`config.mk`:
```
export PLATFORM = ihp-sg13g2
export DESIGN_NAME = cpu_run_ctrl
export DESIGN_NICKNAME = d
export VERILOG_FILES = /design/src/rtl/cpu_run_ctrl.sv
export SDC_FILE = /design/constraint.sdc
export NUM_CORES = 1
export LEC_CHECK = 0
export BUFFER_PORTS_ARGS = -buffer_cell sg13g2_buf_1
export CORE_ASPECT_RATIO = 0.75
export CORE_MARGIN = 20
export CORE_UTILIZATION = 50
export DETAILED_ROUTE_END_ITERATION = 7
export GPL_TIMING_DRIVEN = 0
export PLACE_DENSITY = 0.85
export SLEW_MARGIN = 20
export SYNTH_ARGS = -nofsm -noshare
export SYNTH_HDL_FRONTEND = slang
export SYNTH_SLANG_ARGS = --single-unit
```
`constraint.sdc`:
```
create_clock -name clk -period 1.62 [get_ports clk]
set_input_delay 0.162 -clock clk [delete_from_list [all_inputs] [get_ports clk]]
set_output_delay 0.162 -clock clk [all_outputs]
set_load 0.02 [all_outputs]
```
`src/rtl/cpu_run_ctrl.sv`:
```
// Run sequencer for the pipelined vector CPU: debounces the start button, holds the
// pipeline in reset until a run, then runs, drains in-flight writes and parks in DONE.
module cpu_run_ctrl #(
    parameter int DEBOUNCE_CYCLES = 16,
    parameter int DRAIN_CYCLES    = 4,
    parameter int WATCHDOG_CYCLES = 0,
    parameter int CNT_W           = 32
) (
    input  logic             clk,
    input  logic             rst,
    input  logic             start_button,
    input  logic             image_select,
    input  logic             halt_seen,
    output logic             cpu_rst,
    output logic             fetch_freeze,
    output logic             img_sel,
    output logic             busy,
    output logic             done,
    output logic             timeout,
    output logic [CNT_W-1:0] cycle_count,
    output logic [2:0]       state_dbg
);

    typedef enum logic [2:0] {
        IDLE  = 3'd0,
        LOAD  = 3'd1,
        RUN   = 3'd2,
        DRAIN = 3'd3,
        DONE  = 3'd4
    } state_t;

    localparam int DB_W = $clog2(DEBOUNCE_CYCLES + 1);
    localparam int DR_W = $clog2(DRAIN_CYCLES + 1);
    localparam logic [DB_W-1:0]  DB_LAST = DB_W'(DEBOUNCE_CYCLES - 1);
    localparam logic [DR_W-1:0]  DR_LAST = DR_W'(DRAIN_CYCLES - 1);
    localparam bit               WD_EN   = (WATCHDOG_CYCLES != 0);
    localparam logic [CNT_W-1:0] WD_LAST = CNT_W'(WD_EN ? WATCHDOG_CYCLES - 1 : 0);

    logic            btn_meta_q, btn_sync_q, img_meta_q, img_sync_q;
    logic            db_level_q, db_level_d;
    logic [DB_W-1:0] db_cnt_q, db_cnt_d;
    logic            start_pulse;

    state_t           state_q, state_d;
    logic [DR_W-1:0]  drain_q, drain_d;
    logic [CNT_W-1:0] cnt_q, cnt_d;
    logic             img_q, img_d;
    logic             to_q, to_d;

    // The debounced level only moves after DEBOUNCE_CYCLES consecutive differing samples.
    always_comb begin
        db_level_d  = db_level_q;
        db_cnt_d    = '0;
        start_pulse = 1'b0;
        if (btn_sync_q != db_level_q) begin
            if (db_cnt_q == DB_LAST) begin
                db_level_d  = btn_sync_q;
                start_pulse = btn_sync_q;
            end else begin
                db_cnt_d = db_cnt_q + 1'b1;
            end
        end
    end

    always_comb begin
        state_d = state_q;
        drain_d = drain_q;
        cnt_d   = cnt_q;
        img_d   = img_q;
        to_d    = to_q;
        case (state_q)
            IDLE: begin
                if (start_pulse) state_d = LOAD;
            end
            LOAD: begin
                img_d   = img_sync_q;
                cnt_d   = '0;
                to_d    = 1'b0;
                state_d = RUN;
            end
            RUN: begin
                if (cnt_q != '1) cnt_d = cnt_q + 1'b1;
                if (halt_seen) begin
                    state_d = DRAIN;
                    drain_d = DR_LAST;
                end else if (WD_EN && (cnt_q == WD_LAST)) begin
                    state_d = DRAIN;
                    drain_d = DR_LAST;
                    to_d    = 1'b1;
                end
            end
            DRAIN: begin
                if (drain_q == '0) state_d = DONE;
                else               drain_d = drain_q - 1'b1;
            end
            DONE: begin
                if (start_pulse) state_d = LOAD;
            end
            default: state_d = IDLE;
        endcase
    end

    always_ff @(posedge clk or negedge rst) begin
        if (!rst) begin
            btn_meta_q <= 1'b0;
            btn_sync_q <= 1'b0;
            img_meta_q <= 1'b0;
            img_sync_q <= 1'b0;
            db_level_q <= 1'b0;
            db_cnt_q   <= '0;
            state_q    <= IDLE;
            drain_q    <= '0;
            cnt_q      <= '0;
            img_q      <= 1'b0;
            to_q       <= 1'b0;
        end else begin
            btn_meta_q <= start_button;
            btn_sync_q <= btn_meta_q;
            img_meta_q <= image_select;
            img_sync_q <= img_meta_q;
            db_level_q <= db_level_d;
            db_cnt_q   <= db_cnt_d;
            state_q    <= state_d;
            drain_q    <= drain_d;
            cnt_q      <= cnt_d;
            img_q      <= img_d;
            to_q       <= to_d;
        end
    end

    // Pipeline controls decode from the state register so reset reaches them asynchronously.
    assign cpu_rst      = !((state_q == RUN) || (state_q == DRAIN));
    assign fetch_freeze = (state_q != RUN);
    assign busy         = (state_q == LOAD) || (state_q == RUN) || (state_q == DRAIN);
    assign done         = (state_q == DONE);
    assign img_sel      = img_q;
    assign timeout      = to_q;
    assign cycle_count  = cnt_q;
    assign state_dbg    = state_q;

endmodule

```
`ihp-sg13g2_excerpts/config.mk`:
```
# From ihp-sg13g2/config.mk (excerpt)
# The design's config.mk overrides what is set with ?=.
export DONT_USE_CELLS += \
sg13g2_lgcp_1 \
sg13g2_sighold \
sg13g2_slgcp_1 \
sg13g2_dfrbp_2
export IO_PLACER_V ?= Metal2
export IO_PLACER_H ?= Metal3
export CORE_MARGIN ?= 17.5
export PLACE_DENSITY ?= 0.65
export MIN_ROUTING_LAYER    ?= Metal2
export MAX_ROUTING_LAYER    ?= Metal5
```
`ihp-sg13g2_excerpts/tech.lef`:
```
# From ihp-sg13g2/lef/sg13g2_tech.lef (excerpt)
LAYER Metal1
  TYPE ROUTING ;
  DIRECTION HORIZONTAL ;
  PITCH 0.42 ;
  WIDTH 0.16 ;
END Metal1
LAYER Metal2
  TYPE ROUTING ;
  DIRECTION VERTICAL ;
  PITCH 0.48 ;
  WIDTH 0.20 ;
END Metal2
LAYER Metal3
  TYPE ROUTING ;
  DIRECTION HORIZONTAL ;
  PITCH 0.42 ;
  WIDTH 0.20 ;
END Metal3
LAYER Metal4
  TYPE ROUTING ;
  DIRECTION VERTICAL ;
  PITCH 0.48 ;
  WIDTH 0.20 ;
END Metal4
LAYER Metal5
  TYPE ROUTING ;
  DIRECTION HORIZONTAL ;
  PITCH 0.42 ;
  WIDTH 0.20 ;
END Metal5
# From ihp-sg13g2/lef/sg13g2_stdcell.lef (excerpt)
SITE CoreSite
  CLASS CORE ;
  SIZE 0.48 BY 3.78 ;
END CoreSite
```
`ihp-sg13g2_excerpts/setRC.tcl`:
```
# From ihp-sg13g2/setRC.tcl (excerpt)
# kohm/um and pF/um, for estimates until the routed wires are extracted.
set_layer_rc -layer Metal2 -resistance 2.53519E-03 -capacitance 1.69121E-04
set_layer_rc -layer Metal3 -resistance 1.54329E-03 -capacitance 1.82832E-04
set_layer_rc -layer Metal4 -resistance 6.31424E-04 -capacitance 1.66454E-04
set_layer_rc -layer Metal5 -resistance 6.84051E-04 -capacitance 8.57431E-05
set_wire_rc -signal -resistance 2.07259E-03 -capacitance 1.73072E-04
set_wire_rc -clock -resistance 2.48603E-03 -capacitance 1.44812E-04
```
`ihp-sg13g2_excerpts/cells.lib`:
```
/* Parts of the Liberty data used for synthesis and timing (excerpt, values as in the source). It
   holds, for a selection of cell families, the type with the most instances after synthesis (run
   1). Some cells of the worst setup path after layout (run 1) are included. Delay tables are given
   for some arcs of that path, cut to the rows and columns near its slews and loads. Of an arc's
   conditions, only those that set its delay on the path are kept. Other cells, attributes and
   tables are omitted. */
/* ihp-sg13g2/lib/sg13g2_stdcell_typ_1p20V_25C.lib */
library (sg13g2_stdcell_typ_1p20V_25C) {
  delay_model : table_lookup;
  capacitive_load_unit (1,pf);
  leakage_power_unit : "1pW";
  time_unit : "1ns";
  voltage_unit : "1V";
  nom_temperature : 25;
  nom_voltage : 1.2;
  operating_conditions (sg13g2_stdcell_typ_1p20V_25C) {
    process : 1;
    temperature : 25;
    voltage : 1.2;
  }
  lu_table_template (TIMING_DELAY_7x7ds1) {
    variable_1 : input_net_transition;
    variable_2 : total_output_net_capacitance;
  }
  cell (sg13g2_buf_2) {
    area : 9.072;
    pin (X) {
      direction : "output";
      function : "A";
      timing () {
        related_pin : "A";
        timing_sense : positive_unate;
        timing_type : combinational;
        cell_rise (TIMING_DELAY_7x7ds1) {
          index_1 ("0.0186, 0.0966");
          index_2 ("0.001, 0.0468");
          values ( \
            "0.0560683, 0.126202", \
            "0.0935084, 0.164723" \
          );
        }
      }
    }
    pin (A) {
      direction : "input";
      capacitance : 0.00261926;
      rise_capacitance : 0.002663;
      fall_capacitance : 0.00257552;
    }
  }
  cell (sg13g2_dfrbpq_1) {
    area : 48.9888;
    cell_leakage_power : 510.516;
    pin (Q) {
      direction : "output";
      function : "IQ";
      timing () {
        related_pin : "CLK";
        timing_sense : non_unate;
        timing_type : rising_edge;
        cell_rise (TIMING_DELAY_7x7ds1) {
          index_1 ("0.0186, 0.0966");
          index_2 ("0.001, 0.0234");
          values ( \
            "0.156312, 0.221556", \
            "0.193883, 0.259702" \
          );
        }
      }
    }
    pin (CLK) {
      direction : "input";
      capacitance : 0.00276968;
      rise_capacitance : 0.00296935;
      fall_capacitance : 0.00253673;
    }
    pin (D) {
      direction : "input";
      capacitance : 0.00141962;
      rise_capacitance : 0.00140953;
      fall_capacitance : 0.00142972;
    }
    pin (RESET_B) {
      direction : "input";
      capacitance : 0.00508666;
      rise_capacitance : 0.00509659;
      fall_capacitance : 0.00507838;
    }
    ff (IQ,IQN) {
      clear : "RESET_B'";
      clocked_on : "CLK";
      next_state : "D";
    }
  }
  cell (sg13g2_inv_1) {
    area : 5.4432;
    cell_leakage_power : 63.0032;
    pin (Y) {
      direction : "output";
      function : "!(A)";
    }
    pin (A) {
      direction : "input";
      capacitance : 0.00286745;
      rise_capacitance : 0.0029192;
      fall_capacitance : 0.00281571;
    }
  }
  cell (sg13g2_inv_4) {
    area : 10.8864;
    pin (Y) {
      direction : "output";
      function : "!(A)";
      timing () {
        related_pin : "A";
        timing_sense : negative_unate;
        timing_type : combinational;
        cell_fall (TIMING_DELAY_7x7ds1) {
          index_1 ("0.0186, 0.0966");
          index_2 ("0.001, 0.0936");
          values ( \
            "0.0162646, 0.0721143", \
            "0.0319803, 0.117677" \
          );
        }
      }
    }
    pin (A) {
      direction : "input";
      capacitance : 0.0112211;
      rise_capacitance : 0.0114223;
      fall_capacitance : 0.0110198;
    }
  }
  cell (sg13g2_mux2_1) {
    area : 18.144;
    cell_leakage_power : 246.339;
    pin (X) {
      direction : "output";
      function : "(!S*A0)+(S*A1)";
      timing () {
        related_pin : "S";
        timing_sense : negative_unate;
        timing_type : combinational;
        when : "(A0 * !A1)";
        cell_rise (TIMING_DELAY_7x7ds1) {
          index_1 ("0.0186, 0.0966, 0.174");
          index_2 ("0.001, 0.0234");
          values ( \
            "0.115562, 0.184804", \
            "0.148863, 0.218209", \
            "0.169573, 0.238893" \
          );
        }
      }
    }
    pin (A0) {
      direction : "input";
      capacitance : 0.00278055;
      rise_capacitance : 0.00282301;
      fall_capacitance : 0.00273808;
    }
    pin (A1) {
      direction : "input";
      capacitance : 0.00288461;
      rise_capacitance : 0.0029269;
      fall_capacitance : 0.00284232;
    }
    pin (S) {
      direction : "input";
      capacitance : 0.00505031;
      rise_capacitance : 0.00509659;
      fall_capacitance : 0.00500403;
    }
  }
  cell (sg13g2_nand4_1) {
    area : 10.8864;
    cell_leakage_power : 91.5718;
    pin (Y) {
      direction : "output";
      function : "!(A*B*C*D)";
      timing () {
        related_pin : "A";
        timing_sense : negative_unate;
        timing_type : combinational;
        cell_fall (TIMING_DELAY_7x7ds1) {
          index_1 ("0.0186, 0.0966, 0.174");
          index_2 ("0.001, 0.0234");
          values ( \
            "0.0571422, 0.23621", \
            "0.0832838, 0.269501", \
            "0.101703, 0.302745" \
          );
        }
      }
    }
    pin (A) {
      direction : "input";
      capacitance : 0.00287103;
      rise_capacitance : 0.00290247;
      fall_capacitance : 0.00283958;
    }
    pin (B) {
      direction : "input";
      capacitance : 0.00301034;
      rise_capacitance : 0.00310698;
      fall_capacitance : 0.00291369;
    }
    pin (C) {
      direction : "input";
      capacitance : 0.00302907;
      rise_capacitance : 0.00313842;
      fall_capacitance : 0.00291972;
    }
    pin (D) {
      direction : "input";
      capacitance : 0.00299934;
      rise_capacitance : 0.00312127;
      fall_capacitance : 0.00287742;
    }
  }
  cell (sg13g2_nor2_1) {
    area : 7.2576;
    cell_leakage_power : 82.9235;
    pin (Y) {
      direction : "output";
      function : "!(A+B)";
    }
    pin (A) {
      direction : "input";
      capacitance : 0.00304068;
      rise_capacitance : 0.00301218;
      fall_capacitance : 0.00306918;
    }
    pin (B) {
      direction : "input";
      capacitance : 0.00291906;
      rise_capacitance : 0.00299277;
      fall_capacitance : 0.00284534;
    }
  }
  cell (sg13g2_nor2b_1) {
    area : 9.072;
    pin (Y) {
      direction : "output";
      function : "!(A+!B_N)";
      timing () {
        related_pin : "B_N";
        timing_sense : positive_unate;
        timing_type : combinational;
        cell_rise (TIMING_DELAY_7x7ds1) {
          index_1 ("0.0186, 0.0966");
          index_2 ("0.001, 0.0234");
          values ( \
            "0.0718906, 0.203199", \
            "0.105429, 0.236985" \
          );
        }
      }
    }
    pin (A) {
      direction : "input";
      capacitance : 0.00292348;
      rise_capacitance : 0.00299738;
      fall_capacitance : 0.00284958;
    }
    pin (B_N) {
      direction : "input";
      capacitance : 0.00226593;
      rise_capacitance : 0.00229613;
      fall_capacitance : 0.00223574;
    }
  }
}
```
== Use of the excerpt's cells after synthesis (run 1) ==
{| class="wikitable"
|+ Instances and area
! library cell !! number !! total area (µm²)
|-
| dfrbpq_1 || 49 || 2400.5
|-
| nor2_1 || 45 || 326.6
|-
| inv_1 || 30 || 163.3
|-
| nand4_1 || 28 || 304.8
|-
| mux2_1 || 22 || 399.2
|-
| buf_2 || 5 || 45.4
|-
| nor2b_1 || 3 || 27.2
|-
| other types (24) || 111 || 1114.0
|-
| all cells || 293 || 4780.9
|}

== Worst setup path after layout (run 1), arc by arc ==
Extracted parasitics: loads include the wires, and delays are computed at the effective capacitance, not at the whole load.

* Path type: reg2reg
* Launch clock arrival: 0.2384 ns

{| class="wikitable"
|+ Arcs
! library cell !! timing arc !! transitions !! wire delay to the input (ns) !! slew at the input (ns) !! fanout !! load capacitance (pF) !! arc delay (ns)
|-
| dfrbpq_1 || CLK -> Q || rise -> rise || 0.0000 || 0.0481 || 2 || 0.0070 || 0.1880
|-
| buf_2 || A -> X || rise -> rise || 0.0001 || 0.0387 || 2 || 0.0088 || 0.0776
|-
| buf_4 || A -> X || rise -> rise || 0.0000 || 0.0299 || 8 || 0.0406 || 0.1090
|-
| nor2b_1 || B_N -> Y || rise -> rise || 0.0008 || 0.0554 || 1 || 0.0037 || 0.1035
|-
| buf_2 || A -> X || rise -> rise || 0.0000 || 0.0661 || 3 || 0.0191 || 0.1068
|-
| buf_8 || A -> X || rise -> rise || 0.0001 || 0.0500 || 8 || 0.0441 || 0.0879
|-
| inv_4 || A -> Y || rise -> fall || 0.0005 || 0.0352 || 6 || 0.0340 || 0.0414
|-
| nor2_2 || B -> Y || fall -> rise || 0.0006 || 0.0341 || 3 || 0.0122 || 0.0706
|-
| buf_2 || A -> X || rise -> rise || 0.0001 || 0.0746 || 2 || 0.0150 || 0.1044
|-
| buf_8 || A -> X || rise -> rise || 0.0002 || 0.0425 || 8 || 0.0503 || 0.0863
|-
| buf_8 || A -> X || rise -> rise || 0.0013 || 0.0379 || 3 || 0.0266 || 0.0752
|-
| buf_8 || A -> X || rise -> rise || 0.0004 || 0.0269 || 8 || 0.0420 || 0.0758
|-
| nand4_1 || A -> Y || rise -> fall || 0.0002 || 0.0333 || 1 || 0.0102 || 0.1358
|-
| mux2_1 || S -> X || fall -> rise || 0.0002 || 0.1531 || 1 || 0.0036 || 0.1719
|}

* Data arrival time: 1.6771 ns
* Required time: 1.7415 ns
* Path slack: 0.0644 ns

==> impl_metrics.yaml, run 1 <==
run_status:
  status: "completed"
setup_path:
  rrSetupSlack_ns: 0.06
  regToRegEndpoint: "cycle_count[9]"
  slowest_stage: "dfrbpq_1"
  required_ns: 1.74
  arrival_ns: 1.68
  slowest_delay_ns: 0.19
  rr_startpoint: "state_dbg[1]"
  path_class: "reg -> reg"
  cp_max_fo: 8
  worst_setup_path_start_kind: "flip-flop"
  reg2regPathDepth: 13
  critical_path.cell_chain: "buf_2 -> buf_4 -> nor2b_1 -> buf_2 -> buf_8 -> inv_4 -> nor2_2 -> buf_2 -> buf_8 -> buf_8 -> buf_8 -> nand4_1 -> mux2_1"
  end_kind: "flip-flop"
  cp_common_cell: "buf_8"
routing:
  wl_mm: 10.1
  drc: 0
  routed-via-count: 2433
  wl_per_cell_um: 26.0
  dr.pass1.iters: 4
  viasPerCell: 6.24
  ant_nets: 0
  drtIter0Drc: 154
global_route:
  grt_max_degree: 9
  grt_overflow: 0
  antenna_found_initial: 0
  grt_pass1_vias: 2401
  grt_util_all_layers: 0.0720
  grt_pass1_wl_mm: 15.6
place:
  dp_slack_ns: -0.454
  numPortBuffers: 44
  hpwlAfterDp_mm: 7.58
  gp_congestion: 0.493
power:
  p_per_area_nw_per_um2: 566
  leakagePower_nw: 230
  vdd_drop_max_mv: 5.97
timing:
  maxSlewHeadroom: 0.885
  setup_slack_ns: 0.0644
  setup_viol: 0
  rsz0062_at_grt: "yes"
  hold_viol: 0
  worst_pin_slew_ns: 0.288
  post-route-period-util: 0.960
  clock_skew_ns: 0.0104
  setup_tns_ns: 0
  fin_crit_ns: 1.56
  drv_fanout: 0
  clock.fmax_ghz: 0.643
  report.final.slew_viol_count: 0
cells_and_area:
  fin_util: 0.636
  syn2layout_area_growth_pct: 18.7
  final_common_cell: "buf_1"
  num_antenna_cells: 0
  num-nets-final: 390
  layout-drive-gt1-share: 0.0949
  layout_common_cells: "73 x buf_1, 48 x dfrbpq_1, 44 x nor2_1"
clock_network:
  cts_tree: "built"
  cts-root-buf: "buf_4"
  worstSkewPairLatency_ns: 0.24
  cts_buffers: 9
  cts.path.max_buffers: 2
  clkSinkCount: 49
  cts.clk_slew.worst_paths_ns: 0.05
  htreeDepth: 3
die:
  dieArea_um2: 19100
  start_util: 0.536
  pin_count: 46
  fp.coreArea_um2: 8920
  die_h_um: 125
  rows: 21
  taps: 0
  die_w_um: 153
worst_hold_path:
  hold_depth: 3
  hp-start: "halt_seen"
  min_path_type: "in -> reg"
  hold_end: "state_dbg[0]"
synth:
  syn_area_um2: 4780
  yosys_warnings: 1
  syn_inst: 293
  synth.distinct_cells: 31
  synth_top_flop_cell: "dfrbpq_1"
  synth-seq-cells: 49
  syn_nets: 298
  yosysSeqAreaShare: 0.502
  syn_area_per_cell_um2: 16.3
run:
  maxCapViolations: 0
registers in the layout (all words and copies together), names as in the netlist:
register     flops
cycle_count     32
img_sel          1
db_cnt_q         5
db_level_q       1
state_dbg        3
img_sync_q       1
btn_sync_q       1
drain_q          3
img_meta_q       1
btn_meta_q       1
synth_stat cells, types with 6 or more instances:
cell      count  share of area
and2_1       12          0.023
mux2_1       22          0.083
nand3_1      15          0.028
nand2_1      12          0.018
nor2_1       45          0.068
o21ai_1      22          0.042
a21oi_1       6          0.011
dfrbpq_1     49           0.50
inv_1        30          0.034
nand4_1      28          0.064
nor3_1        6          0.011
worst max-delay path, delay by kind of cell (launching register included):
family	cells	cell delay (ns)
buffers and inverters	9	0.78
DFF	1	0.19
muxes	1	0.17
and+or+nand+nor	3	0.31
area by class of cell:
type / count / area (um^2)
flip-flops and latches: 49 / 2400
fillers: 460 / 3240
tie cells: 1 / 7.26
clock buffers: 9 / 131
repair buffers: 81 / 697
plain buffers: 12 / 125
inverters: 31 / 174
multi-input cells: 200 / 2100
clock inverters: 7 / 38.1
per-stage QoR:
stage | instance area [um^2] | hold WS [ns] | power, mW | std cells
6_report | 5670 | 0.187 | 3.21 | 390
5_1_grt | 5670 | 0.169 | 3.34 | 390
4_1_cts | 5570 | 0.172 | 3.19 | 381
3_5_place_dp | 5240 | 0.184 | 2.60 | 356
3_3_place_gp | 5100 | 0.185 | 2.54 | 337
2_1_floorplan | 4780 | 0.184 | 2.33 | 293
layer usage:
| metal | wire length, um | GRT usage | share of wire | vias up |
|---|---|---|---|---|
| Metal5 | 19 | 0 | 0.0019 | - |
| Metal4 | 640 | 0.00241 | 0.063 | 2 |
| Metal3 | 4600 | 0.121 | 0.45 | 121 |
| Metal2 | 4870 | 0.171 | 0.48 | 1066 |
| Metal1 | - | - | - | 1244 |
how the worst max path moves through the flow:
stage | start | to | slack, ns | cells after the start
5_1_grt | cycle_count[0] | cycle_count[8] | -0.01 | 9
2_1_floorplan | cycle_count[0] | cycle_count[11] | 0.14 | 7
3_3_place_gp | cycle_count[0] | cycle_count[8] | 0.02 | 7
4_1_cts | cycle_count[4] | cycle_count[9] | -0.008 | 8
3_5_place_dp | state_dbg[1] | cycle_count[9] | -0.45 | 13
6_report | state_dbg[1] | cycle_count[9] | 0.06 | 13
power breakdown:
part / switching (mW) / internal, mW
registers: 0.0797 / 1.81
clock network: 0.274 / 0.218
logic: 0.484 / 0.349
repair_timing:
item                                   in CTS  in global routing
resized for setup                          12                  6
endpoints found under the hold margin       2                  0
setup endpoints to repair                  29                 27
pin swaps                                   3                  7
setup buffers                               7                  9
hold buffers                                2                  0
cell families after synthesis:
family | share of synthesized area
simple gates | 0.265
other cells | 0.00152
xor+xnor | 0.0121
compound gates | 0.0774
mux | 0.0835
flops | 0.502
buf+inv | 0.0588
Note: power is estimated with default switching activity, not from simulation.
==> run 2, diff against run 1 <==
- CORE_UTILIZATION: 50 -> 57
- PLACE_DENSITY: 0.85 -> 0.94
==> impl_metrics.yaml, run 2 (same netlist as run 1, synthesis figures left out) <==
clock_network:
  clkSinkCount: 49
  cts_tree: "built"
  cts.clk_slew.worst_paths_ns: 0.05
  cts_buffers: 9
  worstSkewPairLatency_ns: 0.24
  cts.path.max_buffers: 2
  htreeDepth: 3
  cts-root-buf: "buf_4"
power:
  p_comb_frac: 0.264
  p_total_mw: 3.22
  switchingPower_mw: 0.842
  vdd_drop_max_mv: 9.26
  leakagePower_nw: 172
  power_frac_clock: 0.152
  swShare: 0.261
  p_per_area_nw_per_um2: 568
  seqPwrFrac: 0.584
  p_int_mw: 2.38
timing:
  fin_crit_ns: 1.60
  worst_pin_slew_ns: 0.351
  clock_skew_ns: 0.0112
  drv_fanout: 0
  report.final.slew_viol_count: 0
  maxSlewHeadroom: 0.860
  post-route-period-util: 0.987
  fin_hold_ws_ns: 0.132
  setup_viol: 0
  hold_viol: 0
  setup_tns_ns: 0
  clock.fmax_ghz: 0.625
run_status:
  status: "completed"
routing:
  wl_per_cell_um: 25.5
  routed-via-count: 2519
  wl_metal3_mm: 4.51
  wl_metal2_mm: 5.00
  drc: 0
  ant_nets: 0
  dr_wl_metal4_um: 438
  dr.pass1.iters: 4
  drtIter0Drc: 164
  wl_mm: 9.95
  viasPerCell: 6.46
global_route:
  grt_max_degree: 9
  grt_pass1_wl_mm: 15.5
  grt_pass1_vias: 2407
  antenna_found_initial: 0
  grt_overflow: 0
  grt_util_all_layers: 0.0779
setup_path:
  cp_max_fo: 5
  slowest_delay_ns: 0.27
  critical_path.cell_chain: "nand4_1 -> buf_2 -> buf_4 -> nor4_1 -> nor2b_1 -> nand4_1 -> mux2_1"
  critical_path_buf_inv_count: 2
  path_class: "reg -> reg"
  worst_setup_path_start_kind: "flip-flop"
  end_kind: "flip-flop"
  crit_path_start: "cycle_count[1]"
  required_ns: 1.73
  cp_common_cell: "nand4_1"
  rr_startpoint: "cycle_count[1]"
  critical-path-top-delay-family: "simple AND/OR/NAND/NOR gates"
  slowest_stage: "nor2b_1"
  arrival_ns: 1.71
cells_and_area:
  final_common_cell: "buf_1"
  final_cells: 390
  syn2layout_area_growth_pct: 18.7
  num_antenna_cells: 0
  layout-drive-gt1-share: 0.0974
  register_area_um2: 2400
  largest_reg_flops: 32
  layout_common_cells: "74 x buf_1, 48 x dfrbpq_1, 43 x nor2_1"
  num-nets-final: 390
  multi_input_area_um2: 2110
  fill_cells: 363
die:
  dieArea_um2: 17400
  rows: 20
  die_w_um: 146
  taps: 0
  die_h_um: 119
  pin_count: 46
  fp.coreArea_um2: 7950
  start_util: 0.602
run:
  maxCapViolations: 0
place:
  dp.cells: 356
  numPortBuffers: 44
  gp_congestion: 0.491
  hpwlAfterDp_mm: 7.28
worst_hold_path:
  min_path_type: "in -> async"
run 2: cell count changes in the layout (fill, tap and decap cells not counted):
cell,delta
inv_2,+1
buf_1,+1
buf_8,+1
nor2_1,-1
buf_4,-3
nor3_2,+1
inv_4,-1
nor3_1,-1
nor2_2,+1
buf_2,+1
run 2: per-stage QoR:
step / worst slack, ns / cell area [um^2] / utilization
2_1_floorplan: 0.145 / 4780 / -
3_5_place_dp: -0.438 / 5240 / 0.659
3_3_place_gp: 0.0346 / 5100 / 0.642
4_1_cts: 0.0176 / 5590 / 0.704
6_report: 0.0209 / 5680 / 0.714
5_1_grt: -0.0273 / 5680 / 0.714
run 2: layout make-up:
cell class                 instances  area share
sequential                        49       0.423
tie                                1     0.00128
clock buffer                       9      0.0230
inverter                          31      0.0300
buffer                            11      0.0205
multi-input combinational        200       0.372
clock inverter                     7     0.00671
timing repair buffer              82       0.124
run 2: worst paths after layout:
check | endpoint | slack, ns | cells after the start
worst min register to register | img_sync_q | 0.20 | 0
worst min-delay path | state_dbg[2] | 0.13 | 1
worst max register to register | cycle_count[24] | 0.02 | 7
min in group clk | state_dbg[0] | 0.18 | 3
max in group asynchronous | cycle_count[20] | 0.76 | 4
worst max-delay path | cycle_count[24] | 0.02 | 7
run 2: power by group through the flow:
stage / logic (mW) / clock network (mW) / registers, mW
floorplan: 0.386 / 0 / 1.95
global placement: 0.623 / 0 / 1.91
detailed placement: 0.692 / 0 / 1.90
CTS: 0.825 / 0.496 / 1.88
global route: 0.918 / 0.536 / 1.89
finish: 0.850 / 0.490 / 1.88
run 2: layer usage:
metal | GRT usage | vias up | share of wire
Metal1 | - | 1246 | -
Metal2 | 0.200 | 1169 | 0.50
Metal3 | 0.122 | 104 | 0.45
Metal4 | 0 | 0 | 0.044
Metal5 | 0 | - | 0
run 2: repair_timing:
item / 4_1_cts / 5_1_grt
hold buffers: 2 / 0
setup buffers: 8 / 9
resized for setup: 13 / 7
setup endpoints to repair: 27 / 21
endpoints found under the hold margin: 2 / 0
pin swaps: 5 / 3
